[src/rtl/ibutterfly_2_serial.sv]
// Serial 2-point inverse butterfly: takes X0, X1 one per handshake, returns (X0+X1)/2 and (X0-X1)/2.
// Define IBFLY_ROUND_EN for round-half-up with saturation; otherwise results truncate toward -inf.
module ibutterfly_2_serial #(
    parameter  int N = 4,
    localparam int W = 2**N
) (
    input  logic         clk,
    input  logic         rst,
    input  logic         in_valid,
    output logic         in_ready,
    input  logic [W-1:0] in_re,
    input  logic [W-1:0] in_im,
    output logic         out_valid,
    input  logic         out_ready,
    output logic [W-1:0] out_re,
    output logic [W-1:0] out_im,
    output logic         out_idx
);

    typedef enum logic [2:0] {
        IDLE = 3'd0,
        GET0 = 3'd1,
        GET1 = 3'd2,
        PUT0 = 3'd3,
        PUT1 = 3'd4
    } state_t;

    state_t r_state;
    state_t w_state_next;

    logic         r_in_ready;
    logic         r_out_valid;
    logic [W-1:0] r_out_re;
    logic [W-1:0] r_out_im;
    logic         r_out_idx;
    logic [W-1:0] r_x0_re;
    logic [W-1:0] r_x0_im;
    logic [W-1:0] r_y1_re;
    logic [W-1:0] r_y1_im;

    logic w_in_xfer;
    logic w_out_xfer;

    assign w_in_xfer  = in_valid && r_in_ready;
    assign w_out_xfer = r_out_valid && out_ready;

    // Lane 0 is the real part, lane 1 the imaginary part; both use identical arithmetic.
    logic [W-1:0] w_a   [2];
    logic [W-1:0] w_b   [2];
    logic [W-1:0] w_y0  [2];
    logic [W-1:0] w_y1  [2];

    assign w_a[0] = r_x0_re;
    assign w_a[1] = r_x0_im;
    assign w_b[0] = in_re;
    assign w_b[1] = in_im;

`ifdef IBFLY_ROUND_EN
    // Extra headroom bit keeps the +1 on the largest difference from wrapping before the shift.
    function automatic logic [W-1:0] halve(input logic [W:0] s);
        logic [W+1:0] p;
        logic [W:0]   q;
        p = {s[W], s} + {{(W+1){1'b0}}, 1'b1};
        q = p[W+1:1];
        if (!q[W] && q[W-1])
            halve = {1'b0, {(W-1){1'b1}}};
        else
            halve = q[W-1:0];
    endfunction
`else
    function automatic logic [W-1:0] halve(input logic [W:0] s);
        halve = s[W:1];
    endfunction
`endif

    genvar gi;
    generate
        for (gi = 0; gi < 2; gi++) begin : g_lane
            logic [W:0] w_sum;
            logic [W:0] w_dif;
            assign w_sum    = {w_a[gi][W-1], w_a[gi]} + {w_b[gi][W-1], w_b[gi]};
            assign w_dif    = {w_a[gi][W-1], w_a[gi]} - {w_b[gi][W-1], w_b[gi]};
            assign w_y0[gi] = halve(w_sum);
            assign w_y1[gi] = halve(w_dif);
        end
    endgenerate

    always_comb begin
        w_state_next = r_state;
        case (r_state)
            IDLE:    w_state_next = GET0;
            GET0:    if (w_in_xfer)  w_state_next = GET1;
            GET1:    if (w_in_xfer)  w_state_next = PUT0;
            PUT0:    if (w_out_xfer) w_state_next = PUT1;
            PUT1:    if (w_out_xfer) w_state_next = GET0;
            default: w_state_next = IDLE;
        endcase
    end

    // Handshake flags are registered from the next state so they never depend on this cycle's inputs.
    always_ff @(posedge clk or posedge rst) begin
        if (rst) begin
            r_state     <= IDLE;
            r_in_ready  <= 1'b0;
            r_out_valid <= 1'b0;
        end else begin
            r_state     <= w_state_next;
            r_in_ready  <= (w_state_next == GET0) || (w_state_next == GET1);
            r_out_valid <= (w_state_next == PUT0) || (w_state_next == PUT1);
        end
    end

    always_ff @(posedge clk or posedge rst) begin
        if (rst) begin
            r_x0_re   <= '0;
            r_x0_im   <= '0;
            r_y1_re   <= '0;
            r_y1_im   <= '0;
            r_out_re  <= '0;
            r_out_im  <= '0;
            r_out_idx <= 1'b0;
        end else begin
            if (w_in_xfer && r_state == GET0) begin
                r_x0_re <= in_re;
                r_x0_im <= in_im;
            end
            if (w_in_xfer && r_state == GET1) begin
                r_out_re  <= w_y0[0];
                r_out_im  <= w_y0[1];
                r_out_idx <= 1'b0;
                r_y1_re   <= w_y1[0];
                r_y1_im   <= w_y1[1];
            end
            if (w_out_xfer && r_state == PUT0) begin
                r_out_re  <= r_y1_re;
                r_out_im  <= r_y1_im;
                r_out_idx <= 1'b1;
            end
        end
    end

    assign in_ready  = r_in_ready;
    assign out_valid = r_out_valid;
    assign out_re    = r_out_re;
    assign out_im    = r_out_im;
    assign out_idx   = r_out_idx;

endmodule

[config.mk]
export PLATFORM = asap7
export DESIGN_NAME = ibutterfly_2_serial
export DESIGN_NICKNAME = d
export VERILOG_FILES = /design/src/rtl/ibutterfly_2_serial.sv
export SDC_FILE = /design/constraint.sdc
export NUM_CORES = 1
export LEC_CHECK = 0
export BUFFER_PORTS_ARGS = -buffer_cell BUFx2_ASAP7_75t_R
export CORE_AREA = 1 1 24.6 13.1
export CORNER = BC
export DETAILED_ROUTE_END_ITERATION = 8
export DIE_AREA = 0 0 25.6 14.1
export PLACE_DENSITY = 0.67
export SYNTH_ARGS = -nofsm -noshare
export SYNTH_HDL_FRONTEND = slang
export SYNTH_SLANG_ARGS = --single-unit
[constraint.sdc]
# times in ps, capacitances in fF
create_clock -name clk -period 280 [get_ports clk]
set_input_delay 56 -clock clk [delete_from_list [all_inputs] [get_ports clk]]
set_output_delay 56 -clock clk [all_outputs]
set_load 0.5 [all_outputs]
==> After elaboration in Yosys (flattened, before gate mapping) <==
Index checks and enable logic that the tools add are counted.
{ "op_classes": {"n_addsub": 4, "n_eq_ne": 8, "n_mux": 11, "reduce_logical": 9} }
{ "ops": {"columns": ["cell", "count"], "rows": [
  ["two-way mux 16 bit", 4],
  ["adder 16 x 16 -> 17 bit", 2],
  ["subtractor 16 x 16 -> 17 bit", 2],
  ["case mux 3 bit (5 select lines)", 1],
  ["equality test 3 x 2 -> 1 bit (second input constant)", 4],
  ["two-way mux 3 bit", 4],
  ["equality test 3 x 1 -> 1 bit (second input constant)", 2],
  ["equality test 3 bit (second input constant)", 2],
  ["logical AND 1 bit", 5],
  ["logical NOT 3 bit", 1],
  ["logical OR 1 bit", 2],
  ["two-way mux 1 bit", 2],
  ["nonzero test 2 bit", 1]
]} }
{ "totals": {"register_bits": 102, "in_bits": 36, "output_inout_bits": 35, "elab_cells": 42} }

==> Longest topological paths before layout <==
Gate-level depths: netlist (run 1).
{ "depth": {"ltp_word": 5, "ltp_mapped": 12, "mapped_depth_nobuf": 11} }

==> Worst setup path before layout (run 1) <==
Ideal clock, no wire load.
{ "synth_timing": {"path_type": "input to register", "startpoint": "input port in_im[3]", "endpoint": "register r_y1_im[14]", "setup_time_ps": 14.7, "arrival_ps": 284.5, "required_ps": 265.3, "setup_slack_ps": -19.2, "stages": 11, "path_buffers": 1, "cell_sequence": "BUFx4f > OR2x2 > MAJx2 > OR3x1 > OA211x2 > OA21x2 > OA211x2 > MAJx2 > MAJx2 > FAx1 > OA21x2"} }
{ "synth_between": {"elab_chain_len": 1} }
{ "synth_rtl": {"columns": ["element", "line_no", "text"], "rows": [
  ["start: declaration", "12", "input logic [W-1:0] in_im,"],
  ["subtractor 16 x 16 -> 17 bit", "82", "assign w_dif = {w_a[gi][W-1], w_a[gi]} - {w_b[gi][W-1], w_b[gi]};"],
  ["net g_lane[1].w_dif[15]", "80", "logic [W:0] w_dif;"],
  ["end signal: assignment", "132", "r_y1_im <= w_y1[1];"],
  ["end: declaration", "39", "logic [W-1:0] r_y1_im;"]
]} }
The timed path passes the listed nets, and every way through them passes these cells.
A chain may end at the register's enable or synchronous reset.

==> Worst setup path in the final report (run 1) <==
{ "layout_timing": {"startpoint": "register r_x0_im[3]", "endpoint": "register r_y1_im[14]"} }
{ "layout_between": {"elab_chain_len": 1} }
{ "layout_rtl": {"columns": ["element", "line_no", "text"], "rows": [
  ["start: declaration", "37", "logic [W-1:0] r_x0_im;"],
  ["start signal: assignment", "125", "r_x0_im <= in_im;"],
  ["subtractor 16 x 16 -> 17 bit", "82", null],
  ["net g_lane[1].w_dif[15]", "80", null]
]} }
The timed path passes the listed nets, and every way through them passes these cells.

==> results.ini, run 1 <==
[route]
routed_wl_mm=2.393
m2Wirelength_mm=1.184
via_per_inst=7.157
first_iter_violations=136
drtPass1Iterations=4
wl_per_cell_um=2.129
dr_wl_m3_um=918
num_vias=8045
drc=0
route.m4.wl_um=236
ant_nets=0

[timing]
tightest_slew_ps=130.5
fin_ws_ps=-11.36
fin_crit_ps=291.4
drv_slew=0
hold_ws_ps=26.94
maxSlewHeadroom=0.5921
hold_viol=0
fmax_mhz=3432
fin_crit_sh=1.041
fin_skew_ps=3.340
finalSetupViolCount=4
grt_setup_unrepaired=yes
finalSetupTns_ps=-27.56

[final_layout]
final_cells=1124
final_layout_size_suffix_gt1_frac=0.4923
fillCellCount=1441
area_growth_pct=21.89
final_nets=1076
antenna_cells=0
multi_input_area_um2=60.90
seq_area_um2=38.67
final_core_util=0.4661

[worst_setup_path]
crit_path_end_kind=flop
crit_arrival_ps=323
crit_required_ps=312
reg2reg_from=r_x0_im[3]
reg2reg_depth=10
path_class=flop to flop
reg2reg_to=r_y1_im[14]
path_max_fanout=4
cp-start-kind=flop
r2r_slack_ps=-11

[synth]
synth_commonest_cells=DFFASRHQNx1 (102), INVx1 (85), NAND2x1 (73), OA21x2 (72)
synth_compound_area_frac=0.2296
synth.top_cell.area_share=0.3615
yosys.area_share.adder=0.07293
avgSynthCellArea_um2=0.1409
synth-simple-area-share=0.1464
synthDistinctLibCells=38
yosysMostFrequentCell=DFFASRHQNx1
synth-seq-cells=102
synth_seq_area_share=0.3615
yosysTopAreaCell=DFFASRHQNx1
syn_area_um2=107.0
async_flop_share=1.000
ys_top_cells_by_area=DFFASRHQNx1 (36%), OA21x2 (6.9%), XNOR2x2 (6.0%), NAND2x1 (6.0%), MAJx2 (5.8%)
synth_xor_area_frac=0.1195
synth_comb_area_leader=compound AO/OA/AOI/OAI gates
yosysWarnings=1
synth_ff_type=DFFASRHQNx1
synthCells=759

[cts]
clock_path_buffers=2
cts_tree=built
cts_buffers=9
ctsHoldBuffers=0
cts_sinks=102
htree_levels=3
root_buffer=BUFx8
clk_pin_slew_worst_paths_ps=16
clk_latency_ps=44

[pwr]
leakagePower_nw=76.75
powerDensity_nw_per_um2=35340
irDropWorstVdd_mv=7.368

[hold_path]
hp-start=in_re[15]
hp-class=primary input to flop
hold_path_depth=2
min_to=r_x0_re[15]

[global_routing]
grt_start_max_net_pins=49
grt_overflow_total=0
grt_pass1_vias=6955
gr-usage-all-layers=0.08311
grt_pass1_wl_mm=3.726

[placement]
gp_congestion=0.5761
dpl.hpwl_mm=1.859
io_buffers=70
placed_cells=1090

[outcome]
outcome=finished, violations left
violations=setup timing

[floorplanning]
die_w_um=25.60
io_pins=71
floorplan.die_area_um2=361.0
dieHeight_um=14.10
core_um2=279.7
start_util=0.3824
row_count=44

[job]
drv_cap=0

-- cell type report --
cell class,count,area share
Multi-Input combinational cell,526,0.4671
Sequential cell,102,0.2966
Timing Repair Buffer,206,0.1326
Tie cell,102,0.03422
Inverter,85,0.02896
Tap cell,88,0.01968
Clock buffer,12,0.01700
Clock inverter,3,0.003802
-- worst max path at each step --
stage	slack, ps	cells past startpoint	to	start
3_3_place_gp	-27	11	r_y1_im[14]	in_im[3]
4_1_cts	-7	11	out_re[14]	r_x0_re[3]
6_report	-11	10	r_y1_im[14]	r_x0_im[3]
2_1_floorplan	-15	11	r_y1_im[14]	in_im[3]
5_1_grt	-18	10	r_y1_im[14]	r_x0_im[3]
3_5_place_dp	-29	11	r_y1_im[14]	in_im[3]
-- state kept, by name (all words and copies together), names as in the netlist --
name,cells
r_state,3
r_y1_im,16
out_im,16
out_re,16
in_ready,1
out_valid,1
r_y1_re,16
r_x0_re,16
out_idx,1
r_x0_im,16
-- logic make-up after synthesis --
logic type               after synthesis
buffers and inverters                130
AND/OR/NAND/NOR                      176
XOR/XNOR                              79
other                                  1
AO/OA/AOI/OAI                        216
flip-flops                           102
adder cells (fa/ha/maj)               55
-- critical path, cell delays in order, from the launching register on --
cell and delay (ps):
DFFASRHQNx1 52, BUFx3 19, XNOR2x2 28, OR4x1 23, OA211x2 25, OA21x2 19, OA211x2 23, MAJx2 20
MAJx2 21, FAx1 29, OA21x2 20
-- power breakdown --
part | internal, mW | switching [mW]
registers | 0.954 | 0.268
clock network | 0.218 | 0.206
logic | 1.76 | 1.20
total | 2.93 | 1.67
-- per-stage QoR --
stage	total power [mW]	worst slack, ps	instance area, um^2
after global placement	4.095	-26.58	126.0
final	4.608	-11.36	130.4
after CTS	4.587	-7.399	129.7
after floorplan	3.497	-15.24	111.6
after global routing	4.774	-18.11	130.4
after detailed placement	4.113	-28.80	126.0
-- cells in the final DEF, fill, tap and decap left out, types with 16 or more instances in the layout --
| master | netlist | layout |
|---|---|---|
| MAJx2 | 47 | 47 |
| OR3x1 | 17 | 17 |
| XOR2x2 | 31 | 31 |
| OA211x2 | 16 | 16 |
| TIEHIx1 | 1 | 102 |
| NAND2x1 | 73 | 73 |
| OR2x2 | 30 | 30 |
| OAI22x1 | 24 | 24 |
| BUFx3 | 5 | 131 |
| BUFx2 | 34 | 70 |
| AND2x2 | 29 | 29 |
| DFFASRHQNx1 | 102 | 102 |
| AO21x1 | 47 | 46 |
| OA21x2 | 72 | 72 |
| INVx1 | 85 | 81 |
| XNOR2x2 | 40 | 40 |
-- layer usage --
metal,track usage,share of wire,vias up
M1,-,-,2971
M2,0.2407,0.49,4598
M3,0.1265,0.38,416
M4,0.02638,0.099,60
M5,0.01783,0.022,0
M6,0,0,0
M7,0,0,-
-- timing repair --
item	in CTS	in global routing
endpoints found under the hold margin	0	0
resized for setup	0	3
setup endpoints to repair	5	9
pin swaps	15	23
setup buffers	12	7
Power figures use the tool's default switching activity.
==> run 2, diff against run 1 <==
--- a/config.mk
+++ b/config.mk
@@ -11,6 +11,7 @@
 export DETAILED_ROUTE_END_ITERATION = 8
 export DIE_AREA = 0 0 25.6 14.1
 export PLACE_DENSITY = 0.67
+export SETUP_SLACK_MARGIN = 10.0
 export SYNTH_ARGS = -nofsm -noshare
 export SYNTH_HDL_FRONTEND = slang
 export SYNTH_SLANG_ARGS = --single-unit
==> run 2 against run 1 <==
The flow still finishes with violations (setup timing); clock skew up 0.58 ps; critical endpoint is now out_im[14]; count of clock-buffer cells in the layout up 1; largest power group unchanged; largest cell class unchanged; first-iteration DRC count up 43%; wire length down 2.9%; cell count down 0.80%; critical path type unchanged; final area down 0.77%; flip-flop and latch count unchanged.
==> results.ini, run 2 (synthesis results as in run 1) <==
[floorplanning]
io_pins=71  ; unchanged
start_util=0.3824  ; unchanged
core_um2=279.7  ; unchanged
die_w_um=25.60  ; unchanged
floorplan.die_area_um2=361.0  ; unchanged
row_count=44  ; unchanged
dieHeight_um=14.10  ; unchanged

[route]
ant_nets=0  ; unchanged
top_layer_used=M5  ; unchanged
route.m4.wl_um=254  ; was 236 um
m2Wirelength_mm=1.105  ; was 1.184 mm
drtPass1Iterations=4  ; unchanged
routed_wl_mm=2.324  ; was 2.393 mm
via_per_inst=7.100  ; was 7.157
num_vias=7917  ; was 8045
first_iter_violations=194  ; was 136
wl_per_cell_um=2.084  ; was 2.129 um
drc=0  ; unchanged
dr_wl_m3_um=912  ; was 918 um

[timing]
fin_crit_ps=286.1  ; was 291.4 ps
grt_setup_unrepaired=yes  ; unchanged
fin_skew_ps=3.923  ; was 3.340 ps
tightest_slew_ps=113.7  ; was 130.5 ps
fin_ws_ps=-6.116  ; was -11.36 ps
finalSetupViolCount=4  ; unchanged
drv_slew=0  ; unchanged
fmax_mhz=3495  ; was 3432 MHz
fin_crit_sh=1.022  ; was 1.041
hold_viol=0  ; unchanged
maxSlewHeadroom=0.6448  ; was 0.5921

[worst_setup_path]
setup.worst_path.start=r_x0_im[3]  ; unchanged
crit_required_ps=311  ; was 312 ps
cp_slowest_stage_delay_ps=50  ; was 52 ps
reg2reg_from=r_x0_im[3]  ; unchanged
path_max_fanout=4  ; unchanged
reg2reg_to=out_im[14]  ; was r_y1_im[14]
path_cells=BUFx3, XNOR2x2, AO21x1, OA221x2, AO32x1, AO21x1, AO21x1, MAJx2, FAx1, OA22x2, OAI21x1  ; was BUFx3, XNOR2x2, OR4x1, OA211x2, OA21x2, OA211x2, MAJx2, MAJx2, FAx1, OA21x2
slowest_stage=DFFASRHQNx1  ; unchanged
path_class=flop to flop  ; unchanged
path_delay_family=compound AO/OA/AOI/OAI gates  ; unchanged
crit_path_end_kind=flop  ; unchanged
crit_top_cell=AO21x1
cp-start-kind=flop  ; unchanged
crit_arrival_ps=317  ; was 323 ps
timing.critical_path.buf_inv=1  ; unchanged
r2r_slack_ps=-6  ; was -11 ps
reg2reg_depth=11  ; was 10

[final_layout]
final_common_cell=BUFx3  ; unchanged
final_core_util=0.4625  ; was 0.4661
layout_common_cells=BUFx3 (121), DFFASRHQNx1 (102), TIEHIx1 (102)  ; was BUFx3 (131), DFFASRHQNx1 (102), TIEHIx1 (102)
final_layout_size_suffix_gt1_frac=0.4869  ; was 0.4923
antenna_cells=0  ; unchanged
final_nets=1067  ; was 1076
area_growth_pct=20.95  ; was 21.89%

[outcome]
violations=setup timing  ; unchanged
outcome=finished, violations left  ; unchanged

[placement]
io_buffers=70  ; unchanged
gp_congestion=0.5785  ; was 0.5761
dpl.hpwl_mm=1.792  ; was 1.859 mm

[hold_path]
hp-start=in_re[15]  ; unchanged
min_to=r_x0_re[15]  ; unchanged
hold_path_depth=2  ; unchanged
hp-class=primary input to flop  ; unchanged

[cts]
clk_latency_ps=45  ; was 44 ps
cts_sinks=102  ; unchanged
clock_path_buffers=2  ; unchanged
clk_pin_slew_worst_paths_ps=16  ; about the same
root_buffer=BUFx8  ; unchanged
cts_tree=built  ; unchanged
ctsHoldBuffers=0  ; unchanged
cts_buffers=9  ; unchanged
htree_levels=3  ; unchanged

[pwr]
irDropWorstVdd_mv=7.290  ; was 7.368 mV
powerDensity_nw_per_um2=35070  ; was 35340 nW/um^2
leakagePower_nw=76.30  ; was 76.75 nW
design_power_total_mw=4.537  ; was 4.608 mW

[global_routing]
grt_overflow_total=0  ; unchanged
grt_start_max_net_pins=37  ; was 49
grt_pass1_vias=6861  ; was 6955
grt_pass1_wl_mm=3.609  ; was 3.726 mm
gr-usage-all-layers=0.08060  ; was 0.08311

[job]
drv_cap=0  ; unchanged

[run 2: through the flow]
step | worst slack (ps) | hold slack, ps | cells | setup TNS (ps) | area [um^2]
2_1_floorplan | -15.15 | 36.83 | 860 | -27.83 | 111.7
3_3_place_gp | -31.36 | 38.01 | 1077 | -131.6 | 125.0
3_5_place_dp | -30.98 | 38.34 | 1077 | -139.4 | 125.0
4_1_cts | -3.991 | 26.16 | 1105 | -9.653 | 128.5
5_1_grt | -14.16 | 24.77 | 1115 | -53.47 | 129.4
6_report | -6.116 | 28.21 | 1115 | -20.23 | 129.4
[run 2: final cells by class]
cell class / instances / area (um^2)
Sequential cell: 102 / 38.67
Timing Repair Buffer: 197 / 16.56
Tie cell: 102 / 4.461
Fill cell: 1458 / 150.3
Multi-Input combinational cell: 526 / 61.00
Inverter: 85 / 3.791
Clock inverter: 2 / 0.1895
Tap cell: 88 / 2.566
Clock buffer: 13 / 2.129
[run 2: worst max path at each step]
stage | to | slack (ps) | cells past startpoint
floorplan | r_y1_im[14] | -15 | 11
global placement | r_y1_im[14] | -31 | 11
detailed placement | r_y1_im[14] | -31 | 11
CTS | out_im[14] | -4 | 11
global route | out_im[14] | -14 | 11
finish | out_im[14] | -6 | 11
[run 2: where the power goes]
part	internal, mW	switching [mW]
Sequential	0.954	0.264
Clock	0.200	0.198
Combinational	1.73	1.19
Total	2.89	1.65
[run 2: per-layer routing]
layer  up-vias  GRT usage
M2        4417     0.2207
M3         489     0.1271
M4          60    0.03460
M7           -          0
M1        2951          -
M5           0    0.01610
M6           0          0
[run 2: repair_timing]
action | 4_1_cts | 5_1_grt
pin swaps | 24 | 15
cloned | 0 | 0
gates resized for setup | 2 | 2
setup endpoints to repair | 10 | 12
setup buffers | 13 | 11
==> run 3, diff against run 2 <==
--- a/config.mk
+++ b/config.mk
@@ -5,7 +5,7 @@
 export SDC_FILE = /design/constraint.sdc
 export NUM_CORES = 1
 export LEC_CHECK = 0
-export BUFFER_PORTS_ARGS = -buffer_cell BUFx2_ASAP7_75t_R
+export BUFFER_PORTS_ARGS = -buffer_cell BUFx4_ASAP7_75t_R
 export CORE_AREA = 1 1 24.6 13.1
 export CORNER = BC
 export DETAILED_ROUTE_END_ITERATION = 8
==> run 3 against run 2 <==
Clock power up 5.8%; via count is 0.61% higher; largest cell class unchanged; count of clock-buffer cells in the layout shrank 1; worst setup slack worse by 3.7 ps; the run still ends with setup timing unresolved; total power grew 2.0%; highest routed layer unchanged; hold slack better by 2.2 ps.
==> results.ini, run 3 (synthesis results as in run 1) <==
[route]
dr_wl_m3_um=928  ; was 912 um
m2Wirelength_mm=1.126  ; was 1.105 mm
drc=0  ; unchanged
first_iter_violations=176  ; was 194
route.m4.wl_um=238  ; was 254 um
drtPass1Iterations=4  ; unchanged
via_per_inst=7.195  ; was 7.100
routed_wl_mm=2.341  ; was 2.324 mm
wl_per_cell_um=2.115  ; was 2.084 um
num_vias=7965  ; was 7917
ant_nets=0  ; unchanged

[floorplanning]
start_util=0.3824  ; unchanged
dieHeight_um=14.10  ; unchanged
core_um2=279.7  ; unchanged
row_count=44  ; unchanged
die_w_um=25.60  ; unchanged
io_pins=71  ; unchanged
floorplan.die_area_um2=361.0  ; unchanged

[final_layout]
area_growth_pct=22.75  ; was 20.95%
final_layout_size_suffix_gt1_frac=0.4858  ; was 0.4869
final_common_cell=BUFx3  ; unchanged
final_cells=1107  ; was 1115
antenna_cells=0  ; unchanged
layout_common_cells=BUFx3 (109), DFFASRHQNx1 (102), TIEHIx1 (102)  ; was BUFx3 (121), DFFASRHQNx1 (102), TIEHIx1 (102)
final_core_util=0.4694  ; was 0.4625
final_nets=1058  ; was 1067

[timing]
fin_crit_sh=1.035  ; was 1.022
tightest_slew_ps=95.23  ; was 113.7 ps
fin_crit_ps=289.8  ; was 286.1 ps
hold_ws_ps=30.41  ; was 28.21 ps
fin_ws_ps=-9.824  ; was -6.116 ps
drv_slew=0  ; unchanged
maxSlewHeadroom=0.7024  ; was 0.6448
finalSetupViolCount=4  ; unchanged
hold_viol=0  ; unchanged
fin_skew_ps=3.469  ; was 3.923 ps
fmax_mhz=3450  ; was 3495 MHz
grt_setup_unrepaired=yes  ; unchanged

[outcome]
outcome=finished, violations left  ; unchanged
violations=setup timing  ; unchanged

[worst_setup_path]
cp-start-kind=flop  ; unchanged
crit_required_ps=309  ; was 311 ps
path_cells=INVx1, AO22x2, AO221x1, AND4x1, AO22x2, AO21x1, MAJx2, MAJx2, FAx1, OA22x2, OAI21x1  ; was BUFx3, XNOR2x2, AO21x1, OA221x2, AO32x1, AO21x1, AO21x1, MAJx2, FAx1, OA22x2, OAI21x1
crit_arrival_ps=318  ; was 317 ps
slowest_stage=DFFASRHQNx1  ; unchanged
path_max_fanout=5  ; was 4
worst-path-stages=11  ; unchanged
cp_slowest_stage_delay_ps=54  ; was 50 ps
path_class=flop to flop  ; unchanged
crit_path_end_kind=flop  ; unchanged
path_delay_family=compound AO/OA/AOI/OAI gates  ; unchanged
timing.critical_path.buf_inv=1  ; unchanged
reg2reg_depth=11  ; unchanged

[pwr]
irDropWorstVdd_mv=6.972  ; was 7.290 mV
power_frac_comb=0.645  ; was 0.644
p_sw_frac=0.3600  ; was 0.3634
leakagePower_nw=78.22  ; was 76.30 nW
design_power_total_mw=4.627  ; was 4.537 mW
sequentialPowerShare=0.264  ; was 0.268
powerDensity_nw_per_um2=35240  ; was 35070 nW/um^2
p_clk_frac=0.091  ; was 0.088
intPower_mw=2.961  ; was 2.888 mW
switching_power_mw=1.665  ; was 1.649 mW

[cts]
cts_sinks=102  ; unchanged
clock_path_buffers=2  ; unchanged
cts_buffers=9  ; unchanged
clk_latency_ps=44  ; was 45 ps
clk_pin_slew_worst_paths_ps=16  ; about the same
cts_tree=built  ; unchanged
root_buffer=BUFx8  ; unchanged
htree_levels=3  ; unchanged

[placement]
placed_cells=1077  ; unchanged
place_ws_ps=-32.54  ; was -30.98 ps
gp_congestion=0.5818  ; was 0.5785
io_buffers=70  ; unchanged
dpl.hpwl_mm=1.824  ; was 1.792 mm

[global_routing]
grt_overflow_total=0  ; unchanged
grt_start_max_net_pins=39  ; was 37
grt_pass1_vias=6953  ; was 6861
grt_pass1_wl_mm=3.654  ; was 3.609 mm
gr-usage-all-layers=0.08130  ; was 0.08060

[job]
drv_cap=0  ; unchanged

[hold_path]
hp-class=primary input to asynchronous set/reset pin  ; was primary input to flop

run 3: cell count changes in the layout (fill, tap and decap cells not counted), moves of 2 or more:
cell,delta
BUFx6f,+3
BUFx3,-12
INVx5,+2
BUFx2,-71
BUFx4,+70
run 3: per-stage QoR:
step	TNS [ps]	cell area (um^2)
finish	-19.93	131.3
global route	-50.55	131.3
CTS	-18.49	130.7
detailed placement	-155.0	127.1
global placement	-143.5	127.1
floorplan	-27.83	111.7
run 3: path summary, 6_finish.rpt:
kind	slack (ps)	end	startpoint
worst max-delay path	-10	out_re[14]	r_x0_re[3]
worst min-delay path	30	r_x0_im[3]	rst
worst max register to register	-10	out_re[14]	r_x0_re[3]
worst min register to register	38	out_im[1]	out_im[1]
max in group asynchronous	180	r_x0_re[6]	rst
min in group clk	32	r_x0_re[0]	in_re[0]
run 3: power groups by stage:
stage,logic [mW],registers [mW],clock network [mW]
2_1_floorplan,2.30,1.20,0
3_3_place_gp,2.89,1.23,0
3_5_place_dp,2.91,1.23,0
4_1_cts,2.96,1.22,0.430
5_1_grt,3.11,1.24,0.447
6_report,2.98,1.22,0.421
run 3: timing repair:
item                                    CTS  global route
setup buffers                             8             6
hold buffers                              0             0
resized for setup                         4             4
endpoints found under the setup margin   10            11
pin swaps                                30            15
run 3: worst reg2reg max path: stages, from the launching register on:
cell and delay (ps):
DFFASRHQNx1 54, INVx1 13, AO22x2 22, AO221x1 28, AND4x1 18, AO22x2 23, AO21x1 18, MAJx2 20
MAJx2 21, FAx1 30, OA22x2 24, OAI21x1 6
run 3: layout make-up:
type	count	area, um^2
fillers	1459	148.4
multi-input cells	526	61.03
flip-flops and latches	102	38.67
repair buffers	188	17.99
tie cells	102	4.461
inverters	85	3.835
well taps	88	2.566
clock buffers	12	2.114
clock inverters	4	0.6269
run 3: per-layer routing:
metal / up-vias / track usage / part of all wire
M3: 448 / 0.1273 / 0.40
M6: 0 / 0 / 0
M1: 2937 / - / -
M2: 4522 / 0.2293 / 0.48
M4: 58 / 0.02768 / 0.10
M7: - / 0 / 0
M5: 0 / 0.01760 / 0.021
